--- src/rtl/fetch_unit_pkg.sv ---
// Shared encodings for the instruction fetch stage.
package fetch_unit_pkg;

    // Decoder PC select encodings; 2'b11 behaves like PC_PLUS4.
    localparam logic [1:0] PC_PLUS4  = 2'b00;
    localparam logic [1:0] PC_TARGET = 2'b01;
    localparam logic [1:0] PC_HOLD   = 2'b10;

    localparam logic [6:0]  OPC_HALT         = 7'b1111111;
    localparam logic [31:0] DEFAULT_NOP_INST = 32'h0000_0013;  // addi x0,x0,0

    typedef enum logic [1:0] {
        StIdle,
        StFetch,
        StDrain,
        StHalt
    } fetch_state_e;

endpackage

--- src/rtl/fetch_unit_if.sv ---
// Instruction memory request/response bus.
interface fetch_unit_if;
    logic        req;
    logic [31:0] addr;
    logic        ready;
    logic [31:0] rdata;

    modport master (output req, output addr, input ready, input rdata);
    modport slave  (input req, input addr, output ready, output rdata);
endinterface

--- src/rtl/fetch_skid_buffer.sv ---
// One-entry {inst, pc} buffer catching a word that returns while decode is stalled.
module fetch_skid_buffer (
    input  logic        clk,
    input  logic        rst_n,
    input  logic        load,
    input  logic        pop,
    input  logic        clear,
    input  logic [31:0] in_inst,
    input  logic [31:0] in_pc,
    output logic        hold_valid,
    output logic [31:0] hold_inst,
    output logic [31:0] hold_pc
);

    logic        valid_q;
    logic [31:0] inst_q;
    logic [31:0] pc_q;

    // Clear beats load beats pop; data is only captured on load.
    always_ff @(posedge clk or negedge rst_n) begin
        if (!rst_n) begin
            valid_q <= 1'b0;
            inst_q  <= '0;
            pc_q    <= '0;
        end else if (clear) begin
            valid_q <= 1'b0;
        end else if (load) begin
            valid_q <= 1'b1;
            inst_q  <= in_inst;
            pc_q    <= in_pc;
        end else if (pop) begin
            valid_q <= 1'b0;
        end
    end

    assign hold_valid = valid_q;
    assign hold_inst  = inst_q;
    assign hold_pc    = pc_q;

endmodule

--- src/rtl/fetch_unit.sv ---
// Instruction fetch stage: PC, imem handshake, IF/ID register, redirect drain and halt.
module fetch_unit
    import fetch_unit_pkg::*;
#(
    parameter logic [31:0] RESET_PC = 32'h0000_0000,
    parameter logic [31:0] NOP_INST = DEFAULT_NOP_INST
) (
    input  logic                clk,
    input  logic                rst_n,
    input  logic [1:0]          pc_src,
    input  logic [31:0]         target,
    input  logic                stall,
    fetch_unit_if.master        imem,
    output logic [31:0]         inst,
    output logic [31:0]         inst_pc,
    output logic                inst_valid,
    output logic                halted
);

    fetch_state_e state_q;
    logic [31:0]  pc_q;
    logic [31:0]  redir_pc_q;
    logic [31:0]  inst_q;
    logic [31:0]  inst_pc_q;
    logic         inst_valid_q;
    logic         halted_q;

    logic         hold_valid;
    logic [31:0]  hold_inst;
    logic [31:0]  hold_pc;

    logic         redirect;
    logic         eff_stall;
    logic         req;
    logic         xfer;
    logic         in_fetch;
    logic         wr_en;
    logic [31:0]  wr_inst;
    logic [31:0]  wr_pc;

    // Request, transfer and IF/ID write-source decode.
    always_comb begin
        redirect  = (pc_src == PC_TARGET);
        eff_stall = stall | (pc_src == PC_HOLD);
        in_fetch  = (state_q == StFetch);
        req       = (in_fetch && !hold_valid) || (state_q == StDrain);
        xfer      = req & imem.ready;
        wr_en     = 1'b0;
        wr_inst   = hold_inst;
        wr_pc     = hold_pc;
        if (in_fetch && !redirect && !eff_stall) begin
            if (hold_valid) begin
                wr_en = 1'b1;
            end else if (xfer) begin
                wr_en   = 1'b1;
                wr_inst = imem.rdata;
                wr_pc   = pc_q;
            end
        end
    end

    fetch_skid_buffer u_skid (
        .clk        (clk),
        .rst_n      (rst_n),
        .load       (in_fetch && !redirect && eff_stall && xfer),
        .pop        (in_fetch && !redirect && !eff_stall && hold_valid),
        .clear      (in_fetch && redirect),
        .in_inst    (imem.rdata),
        .in_pc      (pc_q),
        .hold_valid (hold_valid),
        .hold_inst  (hold_inst),
        .hold_pc    (hold_pc)
    );

    // Fetch FSM with PC, redirect latch and IF/ID register.
    always_ff @(posedge clk or negedge rst_n) begin
        if (!rst_n) begin
            state_q      <= StIdle;
            pc_q         <= RESET_PC;
            redir_pc_q   <= RESET_PC;
            inst_q       <= NOP_INST;
            inst_pc_q    <= '0;
            inst_valid_q <= 1'b0;
            halted_q     <= 1'b0;
        end else begin
            unique case (state_q)
                StIdle: state_q <= StFetch;
                StFetch: begin
                    if (redirect) begin
                        inst_q       <= NOP_INST;
                        inst_valid_q <= 1'b0;
                        if (req && !imem.ready) begin
                            state_q    <= StDrain;
                            redir_pc_q <= target;
                        end else begin
                            pc_q <= target;
                        end
                    end else begin
                        if (xfer) pc_q <= pc_q + 32'd4;
                        if (wr_en) begin
                            inst_q       <= wr_inst;
                            inst_pc_q    <= wr_pc;
                            inst_valid_q <= 1'b1;
                            if (wr_inst[6:0] == OPC_HALT) begin
                                state_q  <= StHalt;
                                halted_q <= 1'b1;
                            end
                        end else if (!eff_stall) begin
                            // Nothing arrived: present a bubble rather than repeat the word.
                            inst_valid_q <= 1'b0;
                        end
                    end
                end
                StDrain: begin
                    if (redirect) redir_pc_q <= target;
                    if (xfer) begin
                        pc_q    <= redirect ? target : redir_pc_q;
                        state_q <= StFetch;
                    end
                end
                StHalt: ;
            endcase
        end
    end

    assign imem.req   = req;
    assign imem.addr  = pc_q;
    assign inst       = inst_q;
    assign inst_pc    = inst_pc_q;
    assign inst_valid = inst_valid_q;
    assign halted     = halted_q;

endmodule

--- src/flat_wrapper.sv ---
// flat-port wrapper written by rule: the top's interface ports become plain ports
module fetch_unit_flat import fetch_unit_pkg::*;
#(
    parameter logic [31:0] RESET_PC = 32'h0000_0000,
    parameter logic [31:0] NOP_INST = DEFAULT_NOP_INST
)
  (clk, rst_n, pc_src, target, stall, inst, inst_pc, inst_valid, halted, imem_req, imem_addr, imem_ready, imem_rdata);
  fetch_unit_if imem_i ();
  input  logic clk;
  input  logic rst_n;
  input  logic [1:0] pc_src;
  input  logic [31:0] target;
  input  logic stall;
  output logic [31:0] inst;
  output logic [31:0] inst_pc;
  output logic inst_valid;
  output logic halted;
  output wire logic [$bits(imem_i.req)-1:0] imem_req;
  output wire logic [$bits(imem_i.addr)-1:0] imem_addr;
  input wire logic [$bits(imem_i.ready)-1:0] imem_ready;
  input wire logic [$bits(imem_i.rdata)-1:0] imem_rdata;
  assign imem_req = imem_i.req;
  assign imem_addr = imem_i.addr;
  assign imem_i.ready = imem_ready;
  assign imem_i.rdata = imem_rdata;
  fetch_unit #(.RESET_PC(RESET_PC), .NOP_INST(NOP_INST)) u_core (.clk(clk), .rst_n(rst_n), .pc_src(pc_src), .target(target), .stall(stall), .imem(imem_i), .inst(inst), .inst_pc(inst_pc), .inst_valid(inst_valid), .halted(halted));
endmodule
--- config.mk ---
export PLATFORM = ihp-sg13g2
export DESIGN_NAME = fetch_unit_flat
export DESIGN_NICKNAME = d
export VERILOG_FILES = /design/src/rtl/fetch_unit_pkg.sv /design/src/rtl/fetch_unit_if.sv /design/src/rtl/fetch_skid_buffer.sv /design/src/rtl/fetch_unit.sv /design/src/flat_wrapper.sv
export SDC_FILE = /design/constraint.sdc
export NUM_CORES = 1
export LEC_CHECK = 0
export BUFFER_PORTS_ARGS = -buffer_cell sg13g2_buf_2
export CORE_AREA = 18 18 215 218
export DETAILED_ROUTE_END_ITERATION = 8
export DIE_AREA = 0 0 233 236
export PLACE_DENSITY_LB_ADDON = 0.05
export SYNTH_ARGS = -nofsm -noshare
export SYNTH_HDL_FRONTEND = slang
export SYNTH_SLANG_ARGS = --single-unit
--- constraint.sdc ---
create_clock -name clk -period 2.2 [get_ports clk]
set_input_delay 0 -clock clk [delete_from_list [all_inputs] [get_ports clk]]
set_output_delay 0 -clock clk [all_outputs]
set_load 0.01 [all_outputs]
---- Word level (Yosys, flattened, before mapping) ----
Cells that the tools add are included.
storage, ports and cells
  register bits ........................... 197
  input port bits ......................... 70
  output and inout bits ................... 99
  word-level logic and storage cells ...... 87
cells by class
  add/subtract/negate cells ............... 1
  eq/ne operators ......................... 14
  mux-type cells .......................... 32
  bitwise operators ....................... 4
  reduce and logical (&&, ||, !) cells .... 26
operators with widths
  cell                                                                     count
  32-bit two-way mux                                                       15
  32-bit one-hot mux with 2 select lines                                   2
  32-bit by 3-bit adder with 32-bit output, second input constant          1
  2-bit two-way mux                                                        5
  1-bit two-way mux                                                        9
  3-bit by 2-bit inequality test with 1-bit output, second input constant  3
  1-bit logical AND                                                        8
  4-bit AND reduction                                                      2
  7-bit == test, second input constant                                     1
  3-bit inequality test, second input constant                             2
  2-bit one-hot mux with 3 select lines                                    1
  2-bit AND reduction                                                      3
  3-bit AND reduction                                                      2
  3-bit nonzero test                                                       2
  5-bit AND reduction                                                      1
  2-bit by 1-bit == test with 1-bit output, second input constant          2
  2-bit == test, second input constant                                     2
  1-bit logical NOT                                                        4
  2-bit by 1-bit inequality test with 1-bit output, second input constant  2
  2-bit nonzero test                                                       2
  3-bit by 1-bit inequality test with 1-bit output, second input constant  1
  2-bit logical NOT                                                        1
  2-bit inequality test, second input constant                             1
  1-bit inverter                                                           2
  3 further kinds                                                          3

---- Logic depth before layout (Yosys ltp) ----
Gate-level depths: netlist of run 1.
  depth after elaboration ................. 12
  gate-level depth with buffers ........... 11
  gate-level depth less buffers ........... 5

---- Modules after synthesis ----
Synthesis of run 1 repeated with hierarchy kept, for this count alone.
second synthesis, totals
  cell total of the unflattened synthesis .. 932
  area total of the unflattened synthesis .. 17639.4 um2
by module, submodules not included
  module             instances  cells each  area each (um2)  seq. area each (um2)
  fetch_unit         1          792         12961.9          6466.5
  fetch_skid_buffer  1          140         4677.5           3184.3

---- Worst setup path after synthesis of run 1 ----
Ideal clock, no wire load.
  path kind ............................... register -> register
  start ................................... register u_core.pc_q[2], in the netlist u_core.imem.addr[2]
  end ..................................... register u_core.pc_q[29], in the netlist u_core.imem.addr[29]
  library setup time ...................... 0.121 ns
  data arrival time ....................... 1.212 ns
  data required time ...................... 2.079 ns
  slack ................................... 0.867 ns
  cell stages (with the launch flop) ...... 8
  buffers on the path ..................... 2
  clock period less this slack ............ 1.333 ns
  cells stage by stage .................... dfrbpq_1 > buf_8 > nand4_1 > buf_4 > nor4_2 > nand4_1 > or4_1 > nand3_1
between the ends
  cells in the longest elaborated chain, start to end .. 4
ends and longest elaborated chain
  what                                      line               RTL
  from (decl)                               fetch_unit.sv:21   logic [31:0] pc_q;
  from (signal assigned)                    fetch_unit.sv:96   pc_q <= target;
  from (signal assigned)                    fetch_unit.sv:99   if (xfer) pc_q <= pc_q + 32'd4;
  from (signal assigned)                    fetch_unit.sv:117  pc_q <= redirect ? target : redir_pc_q;
  32-bit by 3-bit adder with 32-bit output  fetch_unit.sv:99
  32-bit two-way mux                        fetch_unit.sv:99
  32-bit two-way mux                        fetch_unit.sv:89   if (redirect) begin
  32-bit one-hot mux with 2 select lines    fetch_unit.sv:86   unique case (state_q)
No other way between the ends. The select of a mux whose other input is x is not followed.
A chain may end at the register's enable or synchronous reset.

---- Worst setup path in the final report of run 1 ----
  start ................................... register u_core.state_q[0]
  end ..................................... register u_core.inst_pc_q[21], in the netlist u_core.inst_pc[21]
between the ends
  cells in the longest elaborated chain, start to end .. 8
  elaborated cells between the ends (all ways) .. 14
  those cells by class .................... eq/ne (2); mux (6); bitwise (1); reduce/logical (5)
ends and longest elaborated chain
  what                                      line                                RTL
  from (decl)                               fetch_unit.sv:20                    fetch_state_e state_q;
  from (signal assigned)                    fetch_unit.sv:78                    state_q <= StIdle;
  from (signal assigned)                    fetch_unit.sv:87                    StIdle: state_q <= StFetch;
  from (signal assigned)                    fetch_unit.sv:93                    state_q <= StDrain;
  2-bit by 1-bit == test with 1-bit output  fetch_unit.sv:45, fetch_unit.sv:86
  1-bit logical AND                         fetch_unit.sv:46                    req = (in_fetch && !hold_valid) || (state_q == StDrain);
  1-bit logical OR                          fetch_unit.sv:46
  1-bit bitwise AND                         fetch_unit.sv:47                    xfer = req & imem.ready;
  1-bit two-way mux                         fetch_unit.sv:54                    end else if (xfer) begin
  1-bit two-way mux                         fetch_unit.sv:52                    if (hold_valid) begin
  1-bit two-way mux                         fetch_unit.sv:51                    if (in_fetch && !redirect && !eff_stall) begin
  3-bit AND reduction (no line)             n/a
  to (signal assigned)                      fetch_unit.sv:102                   inst_pc_q <= wr_pc;
  to (decl)                                 fetch_unit.sv:24                    logic [31:0] inst_pc_q;
Several ways; a longest one is shown, not always the timed one.

==> impl_metrics.env, run 1 <==
export IMPL_status="complete, but fails checks"
export IMPL_violations="fanout limit"
export IMPL_seqPwrFrac=0.571
export IMPL_initial_core_util=0.444
export IMPL_cts_buffer_depth=3
export IMPL_critPathArrivalTime_ns=2.10
export IMPL_p_sw_mw=2.41
export IMPL_yosys_mux_area_fraction=0.109
export IMPL_nets=1295
export IMPL_synth_comb_area_leader="compound AO/OA/AOI/OAI gates"
export IMPL_synth_cell_area_mm2=0.0171
export IMPL_grt_start_max_net_pins=17
export IMPL_peakVddDrop_mv=8.95
export IMPL_fin_skew_ns=0.0178
export IMPL_finalSetupViolations=0
export IMPL_synthesis_nets=977
export IMPL_syn_area_per_cell_um2=18.9
export IMPL_drt_wl_total_um=38300
export IMPL_max_slew_margin=0.788
export IMPL_drv_slew=0
export IMPL_hold_path_class="primary input to asynchronous set/reset pin"
export IMPL_dieHeight_um=236
export IMPL_p_sw_frac=0.205
export IMPL_grt_pass1_vias=8257
export IMPL_period_needed_ns=1.87
export IMPL_grt_ovfl_total=0
export IMPL_core_area_mm2=0.0386
export IMPL_final_cell_mix="dfrbpq_1 (197), buf_2 (182), mux2_1 (102)"
export IMPL_die_area_mm2=0.0550
export IMPL_min_period_over_period=0.851
export IMPL_postRouteAntennaNets=0
export IMPL_max_freq_ghz=0.534
export IMPL_combPwrFrac=0.151
export IMPL_synth_simple_area_share=0.116
export IMPL_yosys_warnings=1
export IMPL_syn_to_final_growth_pct=24.5
export IMPL_rows=52
export IMPL_synth_xor_area_share=0.00593
export IMPL_htreeDepth=5
export IMPL_seq_area_frac_synth=0.563
export IMPL_antenna_found_initial=0
export IMPL_drc=0
export IMPL_cts_root_buf="buf_8"
export IMPL_drt_pass1_iter_count=4
export IMPL_r2r_cells=7
export IMPL_cts_tree="built"
export IMPL_postSynthCellCount=907
export IMPL_final_common_cell="dfrbpq_1"
export IMPL_clk_latency_ns=0.38
export IMPL_diodes=0
export IMPL_finalHoldViolCount=0
export IMPL_clkSinkCount=197
export IMPL_layout_drive_gt1_share=0.194
export IMPL_power_density_mw_per_mm2=550
export IMPL_maxCapViolations=0
export IMPL_rsz0062_at_grt="no"
export IMPL_io_pins=169
export IMPL_power_leakage_nw=1230
export IMPL_tapCellCount=0
export IMPL_via_count=7733
export IMPL_ys_types=33
export IMPL_clock_power_share=0.278
export IMPL_dp_final_hpwl_um=29700
export IMPL_fp_dieW_um=233
export IMPL_internal_power_mw=9.33
export IMPL_synth_ff_type="dfrbpq_1"
export IMPL_crit_type="register to register"
export IMPL_grt_util_all_layers=0.0925
export IMPL_synth_seq_cells=197
export IMPL_drv_fanout=1
export IMPL_clkTransAtPathRegs_ns=0.03
export IMPL_drt_vias_per_instance=6.30
export IMPL_nFillCells=2091
export IMPL_cts_buffers=49
export IMPL_end_kind="register"
export IMPL_synth_compound_area_frac=0.127
export IMPL_fin_hold_ws_ns=0.112
export IMPL_portBuffers=168
export IMPL_grt_pass1_wl_um=58700
export IMPL_tns_ns=0
export IMPL_startpoint_type="register"
export IMPL_initialDrtViolationCount=393
export IMPL_utilization=0.553
export IMPL_wl_per_cell_um=31.2
export IMPL_cp_required_ns=2.43
export IMPL_worstMarginPinSlew_ns=0.530
export IMPL_gp_congestion=0.513
export IMPL_path_max_fanout=8
synth_stat cells (3+ instances only):
| cell | instances | share of area |
|---|---|---|
| a21o_1 | 8 | 0.0059 |
| a21oi_1 | 32 | 0.017 |
| a221oi_1 | 43 | 0.036 |
| a22oi_1 | 47 | 0.030 |
| and2_1 | 5 | 0.0026 |
| and4_1 | 3 | 0.0025 |
| buf_1 | 37 | 0.016 |
| buf_2 | 28 | 0.015 |
| buf_4 | 16 | 0.014 |
| buf_8 | 4 | 0.0055 |
| dfrbpq_1 | 197 | 0.56 |
| inv_1 | 95 | 0.030 |
| mux2_1 | 102 | 0.11 |
| nand2_1 | 38 | 0.016 |
| nand2b_1 | 10 | 0.0053 |
| nand3_1 | 30 | 0.016 |
| nand4_1 | 19 | 0.012 |
| nor2_1 | 60 | 0.025 |
| nor2b_1 | 6 | 0.0032 |
| nor3_1 | 15 | 0.0079 |
| nor4_1 | 10 | 0.0063 |
| o21ai_1 | 71 | 0.038 |
| or2_1 | 3 | 0.0016 |
| or4_1 | 11 | 0.0093 |
| xnor2_1 | 6 | 0.0051 |
through the flow:
stage	total power [mW]	std cells	setup slack, ns	cell area, µm²
5_1_grt	12.2	1228	0.198	21400
3_3_place_gp	8.47	1106	0.410	18700
4_1_cts	11.8	1228	0.354	21400
2_1_floorplan	7.60	907	0.867	17100
3_5_place_dp	8.48	1106	0.335	18700
6_report	11.7	1228	0.329	21400
per-layer routing:
metal	vias to the layer above	part of all wire	GRT usage	wire length, µm
Metal4	0	0.015	0.000564	559
Metal5	-	0	0	0
Metal1	4001	-	-	-
Metal2	3640	0.50	0.219	19200
Metal3	92	0.48	0.157	18500
cells by family (layout without fill, tap and decap cells):
logic type | after synthesis | in the layout
DFF | 197 | 197
and+or+nand+nor | 219 | 219
buffers and inverters | 180 | 501
xor gates and xnor gates | 7 | 7
muxes | 103 | 103
AOI/OAI and AO/OA | 201 | 201
sequential cells by signal, indices dropped and copies added, names as in the netlist:
register	flops
u_core.halted	1
u_core.u_skid.hold_valid	1
u_core.imem.addr	32
u_core.inst_valid	1
u_core.state_q	2
u_core.inst_pc	32
u_core.inst	32
u_core.u_skid.hold_pc	32
u_core.u_skid.hold_inst	32
u_core.redir_pc_q	32
worst max-delay path, cell delays in order (launching register included):
cell and delay, ns:
dfrbpq_1 0.23, nor2b_1 0.17, buf_1 0.19, nand3_1 0.32, a21o_1 0.31, buf_1 0.19, buf_1 0.18, a221oi_1 0.15
final timing paths:
| kind | end | startpoint | slack, ns |
|---|---|---|---|
| min | u_core.u_skid.hold_inst[28] | rst_n | 0.11 |
| min in group clk | u_core.inst[1] | imem_rdata[1] | 0.14 |
| min reg2reg | u_core.redir_pc_q[10] | u_core.redir_pc_q[10] | 0.29 |
| max | u_core.inst_pc[21] | u_core.state_q[0] | 0.33 |
| max in group asynchronous | u_core.inst_pc[17] | rst_n | 1.54 |
| max reg2reg | u_core.inst_pc[21] | u_core.state_q[0] | 0.33 |
final cells by class:
cell class / instances / area, µm² / share of cell area
clock buffer: 49 / 1500 / 0.0705
multi-input combinational: 530 / 6130 / 0.287
inverter: 95 / 517 / 0.0242
timing repair buffer: 352 / 3520 / 0.165
clock inverter: 5 / 27.2 / 0.00127
sequential: 197 / 9650 / 0.452
what timing repair did:
action / in CTS / in global routing
resized for setup: 0 / 0
hold endpoints to repair: 129 / 0
setup buffers: 0 / 0
hold buffers: 68 / 0
power groups by stage:
stage          combinational, mW  clock [mW]  sequential (mW)
2_1_floorplan              0.889           0             6.71
3_5_place_dp                1.72           0             6.76
4_1_cts                     1.81        3.30             6.72
3_3_place_gp                1.73           0             6.74
5_1_grt                     1.98        3.46             6.80
6_report                    1.77        3.26             6.71
(Power assumes the default switching activity.)
==> run 2, diff against run 1 <==
--- a/config.mk
+++ b/config.mk
@@ -6,9 +6,9 @@
 export NUM_CORES = 1
 export LEC_CHECK = 0
 export BUFFER_PORTS_ARGS = -buffer_cell sg13g2_buf_2
-export CORE_AREA = 18 18 215 218
+export CORE_AREA = 18 18 187 190
 export DETAILED_ROUTE_END_ITERATION = 8
-export DIE_AREA = 0 0 233 236
+export DIE_AREA = 0 0 205 208
 export PLACE_DENSITY_LB_ADDON = 0.05
 export SYNTH_ARGS = -nofsm -noshare
 export SYNTH_HDL_FRONTEND = slang
==> run 2 against run 1 <==
Net effect:
- the run still ends with fanout limit unresolved
- count of clock-buffer cells in the layout did not move
- power barely moved
- routed wire length fell by 6.7%
- clock skew fell by 0.011 ns
- sequential cell count did not move
- worst hold slack improved by 0.018 ns
- combinational power barely moved
==> impl_metrics.env, run 2 (synthesized netlist as in run 1, its figures left out) <==
export IMPL_status="complete, but fails checks"
export IMPL_violations="fanout limit"
export IMPL_rsz0062_at_grt="no"
export IMPL_tns_ns=0
export IMPL_fin_skew_ns=0.00706
export IMPL_antenna_found_initial=0
export IMPL_htreeDepth=5
export IMPL_wl_per_cell_um=29.0
export IMPL_r2r_slack_ns=0.35
export IMPL_cp_required_ns=2.43
export IMPL_final_cell_count_no_fill=1232
export IMPL_max_slew_margin=0.844
export IMPL_diodes=0
export IMPL_path_max_fanout=8
export IMPL_multiInputGateArea_mm2=0.00613
export IMPL_cts_buffer_depth=3
export IMPL_tapCellCount=0
export IMPL_drt_pass1_iter_count=5
export IMPL_min_period_over_period=0.842
export IMPL_clkTransAtPathRegs_ns=0.03
export IMPL_initialDrtViolationCount=463
export IMPL_cts_tree="built"
export IMPL_min_delay_start="pc_src[1]"
export IMPL_cts_root_buf="buf_8"
export IMPL_core_area_mm2=0.0287
export IMPL_clkSinkCount=197
export IMPL_fin_hold_ws_ns=0.130
export IMPL_postRouteAntennaNets=0
export IMPL_via_count=7803
export IMPL_fp_dieW_um=205
export IMPL_period_needed_ns=1.85
export IMPL_max_freq_ghz=0.540
export IMPL_r2r_cells=8
export IMPL_grt_pass1_wl_um=54800
export IMPL_maxCapViolations=0
export IMPL_grt_ovfl_total=0
export IMPL_worstMarginPinSlew_ns=0.392
export IMPL_die_area_mm2=0.0426
export IMPL_nFillCells=1164
export IMPL_dp_final_hpwl_um=27100
export IMPL_finalSetupViolations=0
export IMPL_nets=1299
export IMPL_gp_congestion=0.511
export IMPL_drv_fanout=1
export IMPL_grt_pass1_vias=8065
export IMPL_end_kind="register"
export IMPL_grt_start_max_net_pins=17
export IMPL_critPathArrivalTime_ns=2.08
export IMPL_drt_vias_per_instance=6.33
export IMPL_crit_type="register to register"
export IMPL_syn_to_final_growth_pct=24.7
export IMPL_post_cts_resized=0
export IMPL_peakVddDrop_mv=8.14
export IMPL_finalHoldViolCount=0
export IMPL_initial_core_util=0.598
export IMPL_drc=0
export IMPL_holdPathStages=4
export IMPL_power_leakage_nw=633
export IMPL_register_area_mm2=0.00965
export IMPL_drt_wl_total_um=35700
export IMPL_layout_drive_gt1_share=0.187
export IMPL_hold_path_class="primary input to register"
export IMPL_io_pins=169
export IMPL_min_to="u_core.inst_pc[1]"
export IMPL_portBuffers=168
export IMPL_drv_slew=0
export IMPL_final_cell_mix="dfrbpq_1 (197), buf_2 (174), buf_1 (111)"
export IMPL_reg2reg_from="u_core.state_q[0]"
export IMPL_setup_slack_ns=0.347
export IMPL_final_common_cell="dfrbpq_1"
export IMPL_grt_util_all_layers=0.111
export IMPL_clk_latency_ns=0.37
export IMPL_power_density_mw_per_mm2=549
export IMPL_dieHeight_um=208
export IMPL_timing_rr_end="u_core.inst_pc[21]"
export IMPL_dp_slack_ns=0.357
export IMPL_rows=45
export IMPL_cts_buffers=49
export IMPL_place_inst=1108
export IMPL_startpoint_type="register"
[run 2: cell types whose count changed in the layout (fill, tap and decap cells not counted), sizes merged]
cell	delta
dlygate4sd3	+2
buf	+2
[run 2: area by class of cell]
type | instances | share of cell area
Clock buffer | 49 | 0.0703
Multi-Input combinational cell | 530 | 0.287
Inverter | 95 | 0.0242
Timing Repair Buffer | 356 | 0.166
Clock inverter | 5 | 0.00127
Sequential cell | 197 | 0.451
[run 2: layer usage]
layer	part of all wire	routed length, µm	GRT usage	vias to the layer above
Metal5	0	0	0	-
Metal4	0.036	1300	0.00469	0
Metal3	0.47	16800	0.183	201
Metal2	0.49	17600	0.268	3586
Metal1	-	-	-	4016
[run 2: worst max-delay path by stage]
stage	to	cells after the start	slack [ns]	start
2_1_floorplan	u_core.imem.addr[29]	7	0.87	u_core.imem.addr[2]
3_3_place_gp	u_core.inst[27]	8	0.46	u_core.state_q[0]
3_5_place_dp	u_core.inst[24]	8	0.36	u_core.state_q[0]
4_1_cts	u_core.inst[24]	8	0.36	u_core.state_q[0]
5_1_grt	u_core.inst[29]	8	0.14	u_core.state_q[0]
6_report	u_core.inst_pc[21]	8	0.35	u_core.state_q[0]
[run 2: power breakdown]
part	switching [mW]	internal, mW
combinational	0.871	0.934
clock	1.05	2.16
sequential	0.464	6.25
total	2.39	9.35
[run 2: critical path: stages (launching register included)]
cell	delay (ns)
dfrbpq_1	0.23
nor2b_1	0.17
buf_1	0.18
nand3_1	0.33
a21o_1	0.27
buf_2	0.14
buf_1	0.11
buf_1	0.15
a221oi_1	0.14
[run 2: repair_timing]
item / in CTS / in global routing
setup buffers: 0 / 0
hold buffers: 70 / 0
endpoints found under the hold margin: 132 / 0
[run 2: through the flow]
stage | cell area (µm²) | total power, mW | util
after CTS | 21400 | 11.8 | 0.746
after detailed placement | 18700 | 8.46 | 0.653
after floorplan | 17100 | 7.60 | -
after global routing | 21400 | 12.2 | 0.746
after global placement | 18700 | 8.42 | 0.653
final | 21400 | 11.7 | 0.746
==> run 3, diff against run 2 <==
--- a/config.mk
+++ b/config.mk
@@ -6,9 +6,9 @@
 export NUM_CORES = 1
 export LEC_CHECK = 0
 export BUFFER_PORTS_ARGS = -buffer_cell sg13g2_buf_2
-export CORE_AREA = 18 18 187 190
+export CORE_AREA = 18 18 193 196
 export DETAILED_ROUTE_END_ITERATION = 8
-export DIE_AREA = 0 0 205 208
+export DIE_AREA = 0 0 211 214
 export PLACE_DENSITY_LB_ADDON = 0.05
 export SYNTH_ARGS = -nofsm -noshare
 export SYNTH_HDL_FRONTEND = slang
==> constraint.sdc (replaced) <==
create_clock -name clk -period 1.8 [get_ports clk]
set_input_delay 0 -clock clk [delete_from_list [all_inputs] [get_ports clk]]
set_output_delay 0 -clock clk [all_outputs]
set_load 0.01 [all_outputs]
==> run 3 against run 2 <==
Net effect:
- the run still ends with fanout limit unresolved
- sequential share of layout area shrank 0.37 points
- clock skew fell by 0.00095 ns
- via count down 0.21%
- design area grew 0.82%
- non-clock buffer count increased by 15
- die area grew 5.9%
- routed wire length is 3.0% higher
- first-iteration DRC count is 5.2% lower
- critical endpoint is now u_core.imem.addr[28]
- largest cell class unchanged
==> impl_metrics.env, run 3 (synthesized netlist as in run 1, its figures left out) <==
export IMPL_combPwrFrac=0.155
export IMPL_drt_pass1_iter_count=4
export IMPL_dp_slack_ns=0.238
export IMPL_final_cell_mix="dfrbpq_1 (197), buf_2 (188), buf_1 (109)"
export IMPL_tns_ns=0
export IMPL_grt_util_all_layers=0.108
export IMPL_maxCapViolations=0
export IMPL_max_slew_margin=0.859
export IMPL_diodes=0
export IMPL_clkSinkCount=197
export IMPL_grt_ovfl_total=0
export IMPL_cts_tree="built"
export IMPL_critPathArrivalTime_ns=1.86
export IMPL_core_area_mm2=0.0304
export IMPL_drt_wl_total_um=36800
export IMPL_hold_path_class="primary input to register"
export IMPL_worstMarginPinSlew_ns=0.353
export IMPL_rsz0062_at_grt="no"
export IMPL_cp_required_ns=2.05
export IMPL_clkTransAtPathRegs_ns=0.03
export IMPL_initial_core_util=0.565
export IMPL_timing_rr_end="u_core.imem.addr[28]"
export IMPL_power_density_mw_per_mm2=666
export IMPL_period_needed_ns=1.61
export IMPL_max_freq_ghz=0.621
export IMPL_place_area_mm2=0.0189
export IMPL_reg2reg_from="u_core.imem.addr[8]"
export IMPL_layout_drive_gt1_share=0.197
export IMPL_status="complete, but fails checks"
export IMPL_die_area_mm2=0.0452
export IMPL_seqPwrFrac=0.570
export IMPL_cts_buffer_depth=3
export IMPL_cts_root_buf="buf_8"
export IMPL_crit_path_end="u_core.imem.addr[28]"
export IMPL_rows=46
export IMPL_crit_type="register to register"
export IMPL_drt_vias_per_instance=6.24
export IMPL_fp_dieW_um=211
export IMPL_p_sw_mw=2.93
export IMPL_end_kind="register"
export IMPL_final_common_cell="dfrbpq_1"
export IMPL_tapCellCount=0
export IMPL_gp_congestion=0.527
export IMPL_fin_hold_ws_ns=0.156
export IMPL_drv_fanout=1
export IMPL_drc=0
export IMPL_portBuffers=168
export IMPL_syn_to_final_growth_pct=25.7
export IMPL_grt_start_max_net_pins=17
export IMPL_setup_slack_ns=0.189
export IMPL_clock_power_share=0.275
export IMPL_drv_slew=0
export IMPL_startpoint_type="register"
export IMPL_finalHoldViolCount=0
export IMPL_p_sw_frac=0.204
export IMPL_nFillCells=1305
export IMPL_r2r_cells=6
export IMPL_clk_latency_ns=0.37
export IMPL_wl_per_cell_um=29.5
export IMPL_grt_pass1_wl_um=56600
export IMPL_r2r_slack_ns=0.19
export IMPL_postRouteAntennaNets=0
export IMPL_via_count=7787
export IMPL_grt_pass1_vias=8279
export IMPL_worstSetupStartpoint="u_core.imem.addr[8]"
export IMPL_dp_final_hpwl_um=28200
export IMPL_internal_power_mw=11.4
export IMPL_power_leakage_nw=726
export IMPL_path_max_fanout=8
export IMPL_nets=1314
export IMPL_post_cts_resized=0
export IMPL_peakVddDrop_mv=9.85
export IMPL_antenna_found_initial=0
export IMPL_dieHeight_um=214
export IMPL_io_pins=169
export IMPL_finalSetupViolations=0
export IMPL_violations="fanout limit"
export IMPL_min_period_over_period=0.895
export IMPL_fin_skew_ns=0.00610
export IMPL_design_area_mm2=0.0216
export IMPL_initialDrtViolationCount=439
export IMPL_htreeDepth=5
export IMPL_cts_buffers=49
[run 3: final cells by class]
type                    instances  area (µm²)  share of cell area
inverters                      95         517              0.0240
multi-input cells             530        6130               0.284
clock inverters                 5        27.2             0.00126
flip-flops and latches        197        9650               0.448
repair buffers                371        3730               0.173
clock buffers                  49        1500              0.0698
[run 3: critical path: stages (launching register included)]
cell,delay (ns)
dfrbpq_1,0.27
nand4_1,0.32
nor3_2,0.23
buf_1,0.19
nand3_1,0.21
nor4_1,0.15
or4_1,0.12
[run 3: through the flow]
step | instances | util | power [mW]
detailed placement | 1122 | 0.621 | 10.4
finish | 1247 | 0.710 | 14.4
global route | 1247 | 0.710 | 14.9
CTS | 1247 | 0.710 | 14.4
global placement | 1122 | 0.621 | 10.3
floorplan | 907 | - | 9.29
[run 3: worst min path at each step]
stage | startpoint | cells after the start | to | slack [ns]
6_report | imem_rdata[0] | 3 | u_core.inst[0] | 0.16
3_5_place_dp | imem_rdata[4] | 2 | u_core.inst[4] | 0.17
2_1_floorplan | imem_rdata[4] | 1 | u_core.inst[4] | 0.07
3_3_place_gp | imem_rdata[4] | 2 | u_core.inst[4] | 0.16
5_1_grt | imem_rdata[0] | 3 | u_core.inst[0] | 0.14
4_1_cts | imem_rdata[0] | 3 | u_core.inst[0] | 0.13
[run 3: routing by layer]
layer   share of wire  routed length, µm  GRT usage  vias to the layer above
Metal3           0.47              17300      0.178                      165
Metal1              -                  -          -                     4048
Metal2           0.50              18500      0.261                     3574
Metal4          0.026                951    0.00189                        0
Metal5              0                  0          0                        -
[run 3: power by group through the flow]
stage | clock [mW] | combinational, mW | sequential [mW]
after global placement | 0 | 2.12 | 8.20
final | 3.95 | 2.23 | 8.18
after global routing | 4.16 | 2.47 | 8.28
after detailed placement | 0 | 2.13 | 8.22
after floorplan | 0 | 1.09 | 8.20
after CTS | 3.98 | 2.26 | 8.18
[run 3: what timing repair did]
| item | in CTS | in global routing |
|---|---|---|
| hold endpoints to repair | 133 | 0 |
| setup buffers | 0 | 0 |
| hold buffers | 71 | 0 |
